### config.mk
export PLATFORM = asap7
export DESIGN_NAME = crack_sched
export DESIGN_NICKNAME = d
export VERILOG_FILES = /design/src/rtl/crack_pkg.sv /design/src/rtl/crack_lane_pick.sv /design/src/rtl/crack_sched.sv
export SDC_FILE = /design/constraint.sdc
export NUM_CORES = 1
export LEC_CHECK = 0
export ABC_AREA = 1
export BUFFER_PORTS_ARGS = -buffer_cell BUFx2_ASAP7_75t_R
export CORE_MARGIN = 1
export CORE_UTILIZATION = 62
export CORNER = BC
export DETAILED_ROUTE_END_ITERATION = 8
export GPL_TIMING_DRIVEN = 0
export PLACE_DENSITY = 0.88
export SYNTH_ARGS = -nofsm -noshare
export SYNTH_HDL_FRONTEND = slang
export SYNTH_SLANG_ARGS = --single-unit
### constraint.sdc
# times in ps, capacitances in fF
create_clock -name clk -period 1052 [get_ports clk]
set_input_delay 210.4 -clock clk [delete_from_list [all_inputs] [get_ports clk]]
set_output_delay 210.4 -clock clk [all_outputs]
set_load 1 [all_outputs]
### src/rtl/crack_pkg.sv
// Shared types and helpers for the ARC4 key-search scheduler.
package crack_pkg;

    typedef enum logic [1:0] {IDLE, RUN, DRAIN, DONE} state_t;

    localparam int KEY_W_DEF = 24;
    localparam int MAX_LANES = 16;
    localparam int MAX_KEY_W = 32;

    typedef struct packed {
        logic                 any;
        logic [MAX_KEY_W-1:0] key;
    } min_key_t;

    // Smallest key among the flagged lanes; callers zero-extend into the max-sized vectors.
    function automatic min_key_t min_key(input logic [MAX_LANES-1:0]                vld,
                                         input logic [MAX_LANES-1:0][MAX_KEY_W-1:0] keys);
        min_key_t r;
        r.any = 1'b0;
        r.key = '1;
        for (int i = 0; i < MAX_LANES; i++) begin
            if (vld[i] && (!r.any || keys[i] < r.key)) begin
                r.any = 1'b1;
                r.key = keys[i];
            end
        end
        return r;
    endfunction

endpackage

### src/rtl/crack_lane_pick.sv
// Priority encoder: lowest-index idle lane plus an any-idle flag.
module crack_lane_pick #(
    parameter int N_LANES = 4,
    parameter int IDX_W   = 2
) (
    input  logic [N_LANES-1:0] idle,
    output logic [IDX_W-1:0]   idx,
    output logic               any_idle
);

    always_comb begin
        idx = '0;
        for (int i = N_LANES - 1; i >= 0; i--) begin
            if (idle[i]) idx = IDX_W'(i);
        end
    end

    assign any_idle = |idle;

endmodule

### src/rtl/crack_sched.sv
// Key-search scheduler: issues keys 0..limit across the lane array and
// reports the lowest matching key, or exhaustion.
module crack_sched
    import crack_pkg::*;
#(
    parameter int N_LANES = 4,
    parameter int KEY_W   = KEY_W_DEF,
    parameter int CNT_W   = KEY_W + 1
) (
    input  logic                     clk,
    input  logic                     rst,
    input  logic                     en,
    input  logic [KEY_W-1:0]         key_limit,
    output logic                     rdy,
    output logic [KEY_W-1:0]         key,
    output logic                     key_valid,
    output logic [CNT_W-1:0]         keys_tried,
    output logic [N_LANES-1:0]       lane_start,
    output logic [N_LANES*KEY_W-1:0] lane_key,
    output logic [N_LANES-1:0]       lane_abort,
    input  logic [N_LANES-1:0]       lane_done,
    input  logic [N_LANES-1:0]       lane_hit
);

    localparam int IDX_W = (N_LANES > 1) ? $clog2(N_LANES) : 1;

    state_t                        state_q, state_n;
    logic [KEY_W-1:0]              limit_q, best_q, key_q, best_n, hit_key;
    logic [CNT_W-1:0]              next_key_q;
    logic [N_LANES-1:0]            active_q, active_n, done_v, hit_v, start_oh;
    logic [N_LANES-1:0][KEY_W-1:0] lk_q;
    logic                          found_q, found_n, key_valid_q, abort_now_q;
    logic                          any_idle, issue, exhausted, accept, better;
    logic [IDX_W-1:0]              pick_idx;
    logic [MAX_LANES-1:0]                hv;
    logic [MAX_LANES-1:0][MAX_KEY_W-1:0] hk;
    min_key_t                      mk;
    logic                          unused_mk;

    crack_lane_pick #(.N_LANES(N_LANES), .IDX_W(IDX_W)) u_pick (
        .idle     (~active_q),
        .idx      (pick_idx),
        .any_idle (any_idle)
    );

    // Only lanes we actually launched may complete or hit.
    assign done_v = lane_done & active_q;
    assign hit_v  = done_v & lane_hit;

    always_comb begin
        hv = '0;
        hk = '0;
        hv[N_LANES-1:0] = hit_v;
        for (int i = 0; i < N_LANES; i++) hk[i][KEY_W-1:0] = lk_q[i];
    end

    assign mk        = min_key(hv, hk);
    assign hit_key   = mk.key[KEY_W-1:0];
    assign unused_mk = ^mk.key;

    assign exhausted = next_key_q > CNT_W'(limit_q);
    assign issue     = (state_q == RUN) && any_idle && !exhausted && !mk.any;
    assign accept    = en && rdy;
    assign better    = mk.any && (!found_q || hit_key < best_q);
    assign best_n    = better ? hit_key : best_q;
    assign found_n   = found_q | mk.any;
    assign active_n  = (active_q & ~done_v) | start_oh;

    // Start pulse carries next_key directly so the lane sees it on the launching edge.
    for (genvar g = 0; g < N_LANES; g++) begin : g_lane
        assign start_oh[g]                 = issue && (pick_idx == IDX_W'(g));
        assign lane_key[g*KEY_W +: KEY_W]  = start_oh[g] ? next_key_q[KEY_W-1:0] : lk_q[g];
        assign lane_abort[g]               = abort_now_q && active_q[g] && (lk_q[g] > best_q);
    end

    always_comb begin
        state_n = state_q;
        case (state_q)
            IDLE, DONE: if (en) state_n = RUN;
            RUN: begin
                if (mk.any)                          state_n = (active_n == '0) ? DONE : DRAIN;
                else if (exhausted && active_n == '0) state_n = DONE;
            end
            DRAIN:      if (active_n == '0) state_n = DONE;
            default:    state_n = IDLE;
        endcase
    end

    always_ff @(posedge clk or posedge rst) begin
        if (rst) begin
            state_q     <= IDLE;
            limit_q     <= '0;
            next_key_q  <= '0;
            active_q    <= '0;
            lk_q        <= '0;
            best_q      <= '0;
            found_q     <= 1'b0;
            key_q       <= '0;
            key_valid_q <= 1'b0;
            abort_now_q <= 1'b0;
        end else begin
            state_q     <= state_n;
            active_q    <= active_n;
            abort_now_q <= (state_q == RUN) && (state_n == DRAIN);
            for (int i = 0; i < N_LANES; i++) begin
                if (start_oh[i]) lk_q[i] <= next_key_q[KEY_W-1:0];
            end
            if (issue) next_key_q <= next_key_q + CNT_W'(1);
            if (accept) begin
                limit_q     <= key_limit;
                next_key_q  <= '0;
                best_q      <= '0;
                found_q     <= 1'b0;
                key_valid_q <= 1'b0;
            end else begin
                best_q  <= best_n;
                found_q <= found_n;
                if (state_n == DONE && state_q != DONE) begin
                    key_valid_q <= found_n;
                    if (found_n) key_q <= best_n;
                end
            end
        end
    end

    // The issue counter doubles as the tried count: one increment per lane_start.
    assign rdy        = (state_q == IDLE) || (state_q == DONE);
    assign key        = key_q;
    assign key_valid  = key_valid_q;
    assign keys_tried = next_key_q;
    assign lane_start = start_oh;

endmodule

# Yosys cells after proc, flatten, opt, wreduce, memory -nomap -nowiden
# Cells that the tools add are included.
# classes
addsub	1
n_lt_le_gt_ge	9
n_eq_ne	9
muxes	25
bitwise_logic	8
n_reduce_logical	42
# ops
cell	n
24-bit 2-to-1 mux	6
33-bit 2-to-1 mux	4
24-bit greater-than comparator	4
24-bit by 32-bit < comparator with 1-bit output	3
25-bit 2-to-1 mux	2
25-bit by 1-bit adder with 25-bit output, second input constant	1
25-bit by 24-bit greater-than comparator with 1-bit output	1
24-bit < comparator	1
1-bit logical AND	23
2-bit 2-to-1 mux	8
4-bit AND	3
2-bit == test, second input constant	6
4-bit NOT	2
1-bit zero test	6
2-bit case mux with 3 select lines	1
1-bit logical OR	5
2-bit by 1-bit == test with 1-bit output, second input constant	2
2-bit zero test	2
4-bit zero test	1
1-bit 2-to-1 mux	4
4-bit bitwise OR	1
2-bit nonzero test	2
4-bit OR reduction	1
3-bit AND reduction	1
other kinds (4)	4
# word_totals
regBits	202
inputBits	35
output_inout_bits	155
wordCells	107

# Logic depth before layout (Yosys ltp)
# Gate-level depths: netlist (run 1).
# depth
ltp_word	28
depth_mapped	51
mapped_depth_nobuf	45

# By module
# From an unflattened synthesis (run 1), not the netlist that was laid out.
# unflattened
hier_cells	2617
hier_area_um2	295.828
# by_module_without_submodules
mod	n_inst	cells_each	area_each_um2	seq_area_each_um2
crack_sched	1	2608	294.939	76.574
crack_lane_pick	1	9	0.889	0.000

# Worst setup path before layout (run 1)
# OpenSTA, ideal clock, no wires.
# synth_timing
kind	input -> register
startpoint	input port lane_done[0]
endpoint	register key_q[3], in the netlist key[3]
setup_ps	15.2
arrival_ps	916.5
t_required_ps	1036.8
slack_ps	120.3
cell_stages	44
path_buffers	5
cell_sequence	NAND2x2 NOR2x2 BUFx6f AO21x1 AND2x2 NAND2x1 NOR2x1 INVx1 OAI21x1 INVx2 OAI21x1 BUFx6f BUFx4f NOR2x1 OAI21x1 NAND2x1 NAND2x1 OAI21x1 [... 8 more ...] INVx1 AOI21x1 OAI21x1 BUFx3 NOR2x1 OAI21x1 NAND2x1 INVx1 NAND2x1 NOR2x1 NAND2x1 NOR2x1 NAND2x1 AOI21x1 BUFx3 OAI21x1 NAND2x1 AOI21x1
# synth_via
elab_chain_len	27
elab_cells_between_ends	42
cone_classes	order compare: 4; eq/ne: 1; mux: 10; bitwise: 6; reduce/logical: 21
# synth_rtl
element	line	source
from (decl)	crack_sched.sv:21	input logic [N_LANES-1:0] lane_done,
4-bit AND *	crack_sched.sv:47	assign done_v = lane_done & active_q;
4-bit AND	crack_sched.sv:48	assign hit_v = done_v & lane_hit;
33-bit 2-to-1 mux	crack_pkg.sv:22	if (vld[i] && (!r.any || keys[i] < r.key)) begin
24-bit by 32-bit < comparator with 1-bit output / 1-bit zero test (equally long branches)	crack_pkg.sv:22	
1-bit logical OR	crack_pkg.sv:22	
1-bit logical AND	crack_pkg.sv:22	
33-bit 2-to-1 mux	crack_pkg.sv:22	
24-bit by 32-bit < comparator with 1-bit output / 1-bit zero test (equally long branches)	crack_pkg.sv:22	
[... 11 more ...]	--	
4-bit zero test	crack_sched.sv:81, crack_sched.sv:82, crack_sched.sv:84	
1-bit logical AND	crack_sched.sv:82	else if (exhausted && active_n == '0) state_n = DONE;
2-bit 2-to-1 mux	crack_sched.sv:82	
2-bit 2-to-1 mux	crack_sched.sv:81	if (mk.any) state_n = (active_n == '0) ? DONE : DRAIN;
2-bit case mux with 3 select lines	crack_sched.sv:78	case (state_q)
2-bit == test	crack_sched.sv:118	if (state_n == DONE && state_q != DONE) begin
1-bit logical AND	crack_sched.sv:118	
3-bit AND reduction (no line)	--	
to (signal assigned)	crack_sched.sv:120	if (found_n) key_q <= best_n;
to (decl)	crack_sched.sv:28	logic [KEY_W-1:0] limit_q, best_q, key_q, best_n, hit_key;
# Mark *: on every way between the ends. The rest lies on a longest branch, timed or not.
# A chain may end at the register's enable or synchronous reset.

# Worst setup path after layout (run 1)
# layout_timing
startpoint	input port lane_done[0]
endpoint	register key_q[0], in the netlist key[0]
# The elaborated chain is that of the path after synthesis.

==> results of run 1 <==
==> state kept, by name, summed over array words and instances (netlist names) <==
name,flops
abort_now_q,1
active_q,4
best_q,24
found_q,1
hk,96
key,24
key_valid,1
keys_tried,25
limit_q,24
state_q,2
==> critical path: cells and delay by family <==
kind / cells / cell delay (ps)
compound gates: 18 / 359
simple gates: 14 / 211
buf+inv: 10 / 221
xor+xnor: 1 / 32
==> through the flow <==
| step | cells | instance area [um2] |
|---|---|---|
| 6_report | 3127 | 322.1 |
| 5_1_grt | 3127 | 322.1 |
| 4_1_cts | 3127 | 322.1 |
| 3_5_place_dp | 3108 | 317.6 |
| 3_3_place_gp | 3104 | 316.3 |
| 2_1_floorplan | 2758 | 298.0 |
==> worst max path at each step <==
stage                               endpoint          from
after floorplan           key[3]$_DFFE_PP0P_  lane_done[0]
after global placement    key[0]$_DFFE_PP0P_  lane_done[0]
after detailed placement  key[0]$_DFFE_PP0P_  lane_done[0]
after CTS                 key[0]$_DFFE_PP0P_  lane_done[0]
after global routing      key[1]$_DFFE_PP0P_  lane_done[0]
final                     key[0]$_DFFE_PP0P_  lane_done[0]
==> power by group through the flow <==
stage / logic [mW] / registers [mW] / clock network, mW
global route: 1.26 / 0.366 / 0.226
global placement: 1.18 / 0.370 / 0
floorplan: 1.02 / 0.364 / 0
finish: 1.21 / 0.363 / 0.220
detailed placement: 1.20 / 0.368 / 0
CTS: 1.20 / 0.363 / 0.219
==> kinds of logic (layout without fill, tap and decap cells) <==
family	Yosys count	in the layout	share of synthesized area
compound gates	643	643	0.2424
xor+xnor	60	60	0.03327
other cells	1	202	0.0001512
fa+ha+maj	25	25	0.01134
simple gates	1099	1099	0.3500
flops	202	202	0.2648
buf+inv	527	738	0.09810
==> placed cells by master (no fill, tap or decap), types with 8 or more instances in the layout <==
master and n:
NAND2x1 429, NOR2x1 426, INVx1 384, BUFx2 297
DFFASRHQNx1 202, TIEHIx1 202, AO21x1 180, OAI21x1 179
AOI21x1 173, AND3x1 120, NAND3x1 47, OA21x2 41
XOR2x2 34, AND2x2 33, XNOR2x2 26, MAJx2 25
OA211x2 24, AO22x1 17, BUFx3 16, BUFx16f 14
AOI22x1 12, OR4x1 11, BUFx6f 10, AND5x1 9
AO221x1 8
==> per-layer routing <==
metal | routed length, um | global-route usage
M3 | 3812 | 0.3483
M4 | 1104 | 0.03043
M6 | 0 | 0
M5 | 370 | 0.04512
M2 | 2227 | 0.3500
M7 | 0 | 0
==> final cells by class <==
class	instances	area [um2]	share of cell area
inverters	387	16.99	0.05273
clock inverters	3	0.2770	0.0008600
repair buffers	192	14.99	0.04653
flip-flops and latches	202	76.57	0.2377
clock buffers	16	4.214	0.01308
tie cells	202	8.835	0.02743
plain buffers	140	11.42	0.03544
well taps	158	4.607	0.01430
multi-input cells	1827	184.2	0.5719
==> results.py, run 1 <==
metrics = {
    "cts": {
        "cts_made_buffers": 13,
        "cts_tree": "done",
        "clock_path_buffers": 3,
        "cts_sinks": 202,
        "postCtsSetupRepairBufs": 0,
        "cts.repair.resized": 0,
        "cts_root_buffer": "BUFx8",
        "clkTransAtPathRegs_ps": 13,
        "postCtsHoldBufs": 0,
        "insertion_delay_ps": 65,
        "htreeDepth": 1,
    },
    "cells_and_area": {
        "nets": 3000,
        "fillCellCount": 2442,
        "finish.utilization": 0.7009,
        "drive_above_1_share": 0.1846,
        "diodes": 0,
        "area_growth_pct": 11.38,
    },
    "floorplan": {
        "rows": 79,
        "start_util": 0.6293,
        "dieArea_um2": 556.8,
        "dieHeight_um": 23.60,
        "io_pins": 190,
        "dieWidth_um": 23.60,
        "core-area_um2": 459.6,
    },
    "route": {
        "drc": 0,
        "vias": 23670,
        "drtIter0Drc": 498,
        "viasPerCell": 7.570,
        "first_pass_iters": 4,
        "wl_per_cell_um": 2.403,
        "ant_nets": 0,
        "wl_um": 7515,
    },
    "placed_design": {
        "dp_slack_ps": -17.94,
        "port_buffers": 188,
        "post-dp-hpwl_um": 6389,
        "place.gp.congestion": 0.6704,
    },
    "sta": {
        "clock-skew-final_ps": 8.112,
        "tns_ps": 0,
        "setup_viol": 0,
        "worstMarginPinSlew_ps": 127.4,
        "finalMaxSlewViolations": 0,
        "holdWs_ps": 43.90,
        "fin_crit_sh": 0.9761,
        "hold_viol_final": 0,
        "setup_ws_ps": 25.14,
        "fin_crit_ps": 1027,
        "rsz0062_at_grt": "no",
        "relSlewSlack": 0.6018,
        "fmax_mhz": 973.8,
    },
    "worst_setup_path": {
        "worstPathMaxFanout": 10,
        "critPathMostFrequentCell": "OAI21x1",
        "cp_data_arrival_time_ps": 1073,
        "rrSetupSlack_ps": 142,
        "worst_setup_path_start_kind": "primary input",
        "required_ps": 1098,
        "r2r-end": "key[0]$_DFFE_PP0P_",
        "end_kind": "flop",
        "crit_type": "in2reg",
        "r2r_start": "active_q[0]$_DFF_PP0_",
        "slowest_delay_ps": 37,
        "slowest_stage": "AOI21x1",
        "reg2regPathDepth": 44,
    },
    "pwr": {
        "combPwrFrac": 0.676,
        "p_int_mw": 0.8863,
        "p_switching_mw": 0.9091,
        "finalPower_mw": 1.796,
        "p_per_area_nw_per_um2": 5574,
        "pwr-share-seq": 0.202,
        "leakagePower_nw": 189.5,
        "netSwitchingFraction": 0.5063,
        "peakVddDrop_mv": 3.292,
        "clock_power_share": 0.122,
    },
    "synth": {
        "syn_area_per_cell_um2": 0.1131,
        "synth_flop_cell": "DFFASRHQNx1",
        "yosysUniqueCellTypes": 38,
        "netlist_top_cells_count": "429 x NAND2x1, 426 x NOR2x1, 385 x INVx1, 202 x DFFASRHQNx1, 180 x AO21x1",
        "synthCells": 2557,
        "synth_area_leader_cell": "DFFASRHQNx1",
        "yosysSeqAreaShare": 0.2648,
        "synth_area_um2": 289.2,
        "ys_warn_count": 1,
        "synth_area_leaders": "DFFASRHQNx1 26%, NAND2x1 13%, NOR2x1 13%",
        "ys_seq_elements": 202,
        "synthArstFlopShare": 1.000,
        "synth_top_area_share": 0.2648,
        "synth.most_common_cell": "NAND2x1",
    },
    "job": {
        "maxCapViolations": 0,
    },
    "grt": {
        "grt_max_degree": 56,
        "overflow": 0,
        "first_global_vias": 21624,
        "grt_pass1_wl_um": 11390,
        "grt_usage": 0.1593,
    },
    "hold_path": {
        "hold_start": "active_q[3]$_DFF_PP0_",
        "hold_depth": 1,
        "worstHoldEndpoint": "active_q[3]$_DFF_PP0_",
        "hp-class": "reg2reg",
    },
    "outcome": {
        "status": "complete, no violations",
    },
}
(Power assumes the default switching activity.)
==> run 2, diff against run 1 <==
- GPL_TIMING_DRIVEN: 0 -> default
==> results.py, run 2 (synthesized netlist as in run 1, its figures left out) <==
metrics = {
    "hold_path": {
        "worstHoldEndpoint": "active_q[3]$_DFF_PP0_",
        "hold_start": "active_q[3]$_DFF_PP0_",
        "hp-class": "reg2reg",
        "hold_depth": 1,
    },
    "grt": {
        "grt_max_degree": 122,
        "grt_pass1_wl_um": 10800,
        "grt_usage": 0.1491,
        "grt_use_m2": 0.3553,
        "grtUsagem4": 0.03536,
        "overflow": 0,
        "grtUsagem3": 0.3136,
        "busiest_layer": "M2",
        "first_global_vias": 20635,
    },
    "pwr": {
        "leakagePower_nw": 179.5,
        "peakVddDrop_mv": 2.951,
        "p_int_mw": 0.8531,
        "clock_power_share": 0.123,
        "p_switching_mw": 0.8918,
        "finalPower_mw": 1.745,
        "combPwrFrac": 0.624,
        "p_per_area_nw_per_um2": 5577,
        "netSwitchingFraction": 0.5110,
        "pwr-share-seq": 0.253,
    },
    "route": {
        "wl_um": 7074,
        "viasPerCell": 7.650,
        "drc": 0,
        "drtIter0Drc": 621,
        "vias": 23103,
        "ant_nets": 0,
        "wl_per_cell_um": 2.342,
        "first_pass_iters": 4,
    },
    "cells_and_area": {
        "mostFrequentLayoutCells": "429 x NAND2x1, 426 x NOR2x1, 384 x INVx1, 202 x DFFASRHQNx1, 202 x TIEHIx1",
        "area_growth_pct": 8.202,
        "final_common_cell": "NAND2x1",
        "final_area_um2": 312.9,
        "largest_register_ffs": 96,
        "nets": 2891,
        "drive_above_1_share": 0.1541,
        "diodes": 0,
        "final_cell_count_no_fill": 3020,
    },
    "worst_setup_path": {
        "r2r-end": "best_q[7]$_DFF_PP0_",
        "critPathMostFrequentCell": "NAND2x1",
        "reg2regPathDepth": 46,
        "r2r_start": "active_q[0]$_DFF_PP0_",
        "worst_setup_path_start_kind": "primary input",
        "end_kind": "flop",
        "worst-path-stages": 45,
        "crit_start": "lane_done[0]",
        "slowest_delay_ps": 44,
        "path_buf_inv": 10,
        "rrSetupSlack_ps": 121,
        "required_ps": 1102,
        "crit_type": "in2reg",
        "cp_data_arrival_time_ps": 1080,
        "slowest_stage": "OAI21x1",
        "critPathTopFamily": "simple AND/OR/NAND/NOR gates",
        "worstPathMaxFanout": 49,
    },
    "sta": {
        "finalMaxSlewViolations": 0,
        "fin_crit_sh": 0.9793,
        "fin_crit_ps": 1030,
        "setup_ws_ps": 21.80,
        "holdWs_ps": 44.46,
        "clock-skew-final_ps": 6.224,
        "hold_viol_final": 0,
        "relSlewSlack": 0.1758,
        "fmax_mhz": 970.7,
        "rsz0062_at_grt": "no",
        "worstMarginPinSlew_ps": 263.8,
        "setup_viol": 0,
    },
    "floorplan": {
        "rows": 79,
        "dieHeight_um": 23.60,
        "dieWidth_um": 23.60,
        "dieArea_um2": 556.8,
        "start_util": 0.6293,
        "core-area_um2": 459.6,
        "io_pins": 190,
    },
    "cts": {
        "clock_path_buffers": 3,
        "cts_tree": "done",
        "insertion_delay_ps": 64,
        "cts_made_buffers": 13,
        "clkTransAtPathRegs_ps": 15,
        "htreeDepth": 1,
        "cts_sinks": 202,
        "cts_root_buffer": "BUFx8",
    },
    "placed_design": {
        "port_buffers": 189,
        "dpl.cell_count": 2994,
        "dp_slack_ps": -20.63,
        "post-dp-hpwl_um": 5792,
        "place_area_um2": 308.1,
        "place.gp.congestion": 0.6579,
    },
    "outcome": {
        "status": "complete, no violations",
    },
    "job": {
        "maxCapViolations": 0,
    },
}
run 2: cell count changes in the layout (fill, tap and decap cells not counted):
cell / delta
BUFx12: -1
BUFx16f: -4
BUFx2: -105
BUFx3: +8
BUFx4: -1
BUFx4f: -5
BUFx8: -1
INVx3: +2
run 2: metrics by stage:
step                utilization  setup TNS (ps)
finish                   0.6809               0
global route             0.6809               0
CTS                      0.6798               0
detailed placement       0.6703          -736.5
global placement         0.6703          -52.42
floorplan                     -               0
run 2: final cells by class:
cell class                      count  area [um2]
Clock inverter                      5      0.4228
Inverter                          387       16.99
Tap cell                          158       4.607
Timing Repair Buffer              223       17.34
Sequential cell                   202       76.57
Clock buffer                       16       3.951
Fill cell                        2369       146.6
Tie cell                          202       8.835
Multi-Input combinational cell   1827       184.2
run 2: power groups by stage:
stage / registers, mW / logic (mW) / clock network [mW]
2_1_floorplan: 0.364 / 1.02 / 0
3_3_place_gp: 0.440 / 1.06 / 0
3_5_place_dp: 0.442 / 1.08 / 0
4_1_cts: 0.438 / 1.08 / 0.213
5_1_grt: 0.445 / 1.13 / 0.222
6_report: 0.441 / 1.09 / 0.215
run 2: repair_timing:
| item | CTS | global route |
|---|---|---|
| setup endpoints to repair | 0 | 25 |
| setup buffers | 0 | 5 |
| hold endpoints to repair | 0 | 0 |
| gates resized for setup | 0 | 0 |
| hold buffers | 0 | 0 |
run 2: how the worst max path moves through the flow:
stage                                to  slack, ps
finish              best_q[7]$_DFF_PP0_         22
global route         key[6]$_DFFE_PP0P_          9
CTS                 best_q[3]$_DFF_PP0_         41
detailed placement  best_q[3]$_DFF_PP0_        -21
global placement     key[4]$_DFFE_PP0P_         -4
floorplan            key[3]$_DFFE_PP0P_        120
run 2: metal layers:
layer	wire length, um	vias to the layer above
M1	-	8537
M2	2332	12465
M3	3515	1907
M4	1054	186
M5	159	6
M6	4	2
M7	8	-
==> run 3, diff against run 2 <==
--- a/constraint.sdc
+++ b/constraint.sdc
@@ -4,2 +4,2 @@
 set_output_delay 210.4 -clock clk [all_outputs]
-set_load 1 [all_outputs]
+set_load 5 [all_outputs]
==> results.py, run 3 (synthesized netlist as in run 1, its figures left out) <==
metrics = {
    "pwr": {
        "leakagePower_nw": 178.8,
        "peakVddDrop_mv": 3.302,
        "p_per_area_nw_per_um2": 5789,
    },
    "job": {
        "maxCapViolations": 0,
    },
    "worst_setup_path": {
        "r2r_start": "active_q[0]$_DFF_PP0_",
        "worstPathMaxFanout": 49,
        "cp_data_arrival_time_ps": 1074,
        "crit_start": "lane_done[0]",
        "worst_setup_path_start_kind": "primary input",
        "critPathMostFrequentCell": "NAND2x1",
        "end_kind": "flop",
        "crit_type": "in2reg",
        "required_ps": 1102,
        "slowest_delay_ps": 43,
        "rrSetupSlack_ps": 124,
        "slowest_stage": "BUFx3",
    },
    "cts": {
        "postCtsSetupRepairBufs": 0,
        "cts.repair.resized": 0,
        "clock_path_buffers": 3,
        "postCtsHoldBufs": 0,
        "htreeDepth": 1,
        "cts_root_buffer": "BUFx8",
        "cts_made_buffers": 13,
        "clkTransAtPathRegs_ps": 13,
        "insertion_delay_ps": 64,
        "cts_tree": "done",
        "cts_sinks": 202,
    },
    "cells_and_area": {
        "drive_above_1_share": 0.1517,
        "final_common_cell": "NAND2x1",
        "final_cell_count_no_fill": 3012,
        "multi_input_area_um2": 184.2,
        "finish.utilization": 0.6804,
        "area_growth_pct": 8.127,
        "diodes": 0,
        "mostFrequentLayoutCells": "429 x NAND2x1, 426 x NOR2x1, 384 x INVx1, 202 x DFFASRHQNx1, 202 x TIEHIx1",
        "fillCellCount": 2338,
        "final-seq-area_um2": 76.57,
        "nets": 2884,
        "largest_register_ffs": 96,
    },
    "route": {
        "drtIter0Drc": 533,
        "wl_per_cell_um": 2.338,
        "first_pass_iters": 4,
        "wl_um": 7041,
        "vias": 23134,
        "viasPerCell": 7.681,
        "ant_nets": 0,
        "drc": 0,
    },
    "grt": {
        "grt_pass1_wl_um": 10790,
        "first_global_vias": 20515,
        "grt_max_degree": 107,
        "overflow": 0,
        "grt_usage": 0.1494,
    },
    "floorplan": {
        "start_util": 0.6293,
        "dieArea_um2": 556.8,
        "io_pins": 190,
        "dieWidth_um": 23.60,
        "rows": 79,
        "dieHeight_um": 23.60,
        "core-area_um2": 459.6,
    },
    "sta": {
        "fin_crit_sh": 0.9742,
        "tns_ps": 0,
        "finalMaxSlewViolations": 0,
        "fmax_mhz": 975.7,
        "rsz0062_at_grt": "no",
        "setup_viol": 0,
        "hold_viol_final": 0,
        "setup_ws_ps": 27.12,
        "clock-skew-final_ps": 7.199,
        "relSlewSlack": 0.2007,
        "fin_crit_ps": 1025,
        "worstMarginPinSlew_ps": 255.8,
    },
    "placed_design": {
        "port_buffers": 189,
        "post-dp-hpwl_um": 5766,
        "dp_slack_ps": -12.00,
        "place.gp.congestion": 0.6683,
        "dpl.cell_count": 2992,
    },
    "hold_path": {
        "hp-class": "reg2reg",
        "hold_start": "active_q[3]$_DFF_PP0_",
    },
    "outcome": {
        "status": "complete, no violations",
    },
}
==> run 3: routing by layer <==
layer | wire length, um | track usage | share of wire | up-vias
M7 | 5 | 0.001104 | 0.00071 | -
M6 | 5 | 0 | 0.00071 | 2
M5 | 201 | 0.02601 | 0.029 | 6
M4 | 1036 | 0.03016 | 0.15 | 196
M3 | 3460 | 0.3118 | 0.49 | 1940
M2 | 2332 | 0.3589 | 0.33 | 12468
M1 | - | - | - | 8522
==> run 3: path summary, 6_finish.rpt <==
path,cells past startpoint,end
max reg2reg,45,best_q[2]$_DFF_PP0_
max,45,best_q[2]$_DFF_PP0_
min reg2reg,1,active_q[3]$_DFF_PP0_
min in group asynchronous,2,hk[18]$_DFF_PP0_
min,1,active_q[3]$_DFF_PP0_
max in group asynchronous,3,hk[99]$_DFF_PP0_
==> run 3: through the flow <==
| stage | hold WS [ps] | total power, mW | instance area (um2) |
|---|---|---|---|
| detailed placement | 43.28 | 1.578 | 307.9 |
| global placement | 43.03 | 1.559 | 307.9 |
| global route | 45.05 | 1.865 | 312.7 |
| finish | 43.58 | 1.810 | 312.7 |
| floorplan | 38.43 | 1.443 | 298.0 |
| CTS | 43.49 | 1.799 | 312.7 |
==> run 3: worst max-delay path, delay by kind of cell <==
kind | cells | cell delay [ps]
and+or+nand+nor | 24 | 390
buffers and inverters | 9 | 217
AOI/OAI and AO/OA | 8 | 89
xor gates and xnor gates | 4 | 110
==> run 3: area by class of cell <==
| class | instances | area share |
|---|---|---|
| clock buffers | 15 | 0.01324 |
| inverters | 387 | 0.05432 |
| repair buffers | 216 | 0.05329 |
| tie cells | 202 | 0.02825 |
| multi-input cells | 1827 | 0.5891 |
| clock inverters | 5 | 0.002191 |
| well taps | 158 | 0.01473 |
| flip-flops and latches | 202 | 0.2449 |
==> run 3: report_power, final <==
part           switching, mW  internal (mW)
Combinational          0.719          0.429
Sequential             0.121          0.320
Clock                  0.108          0.114
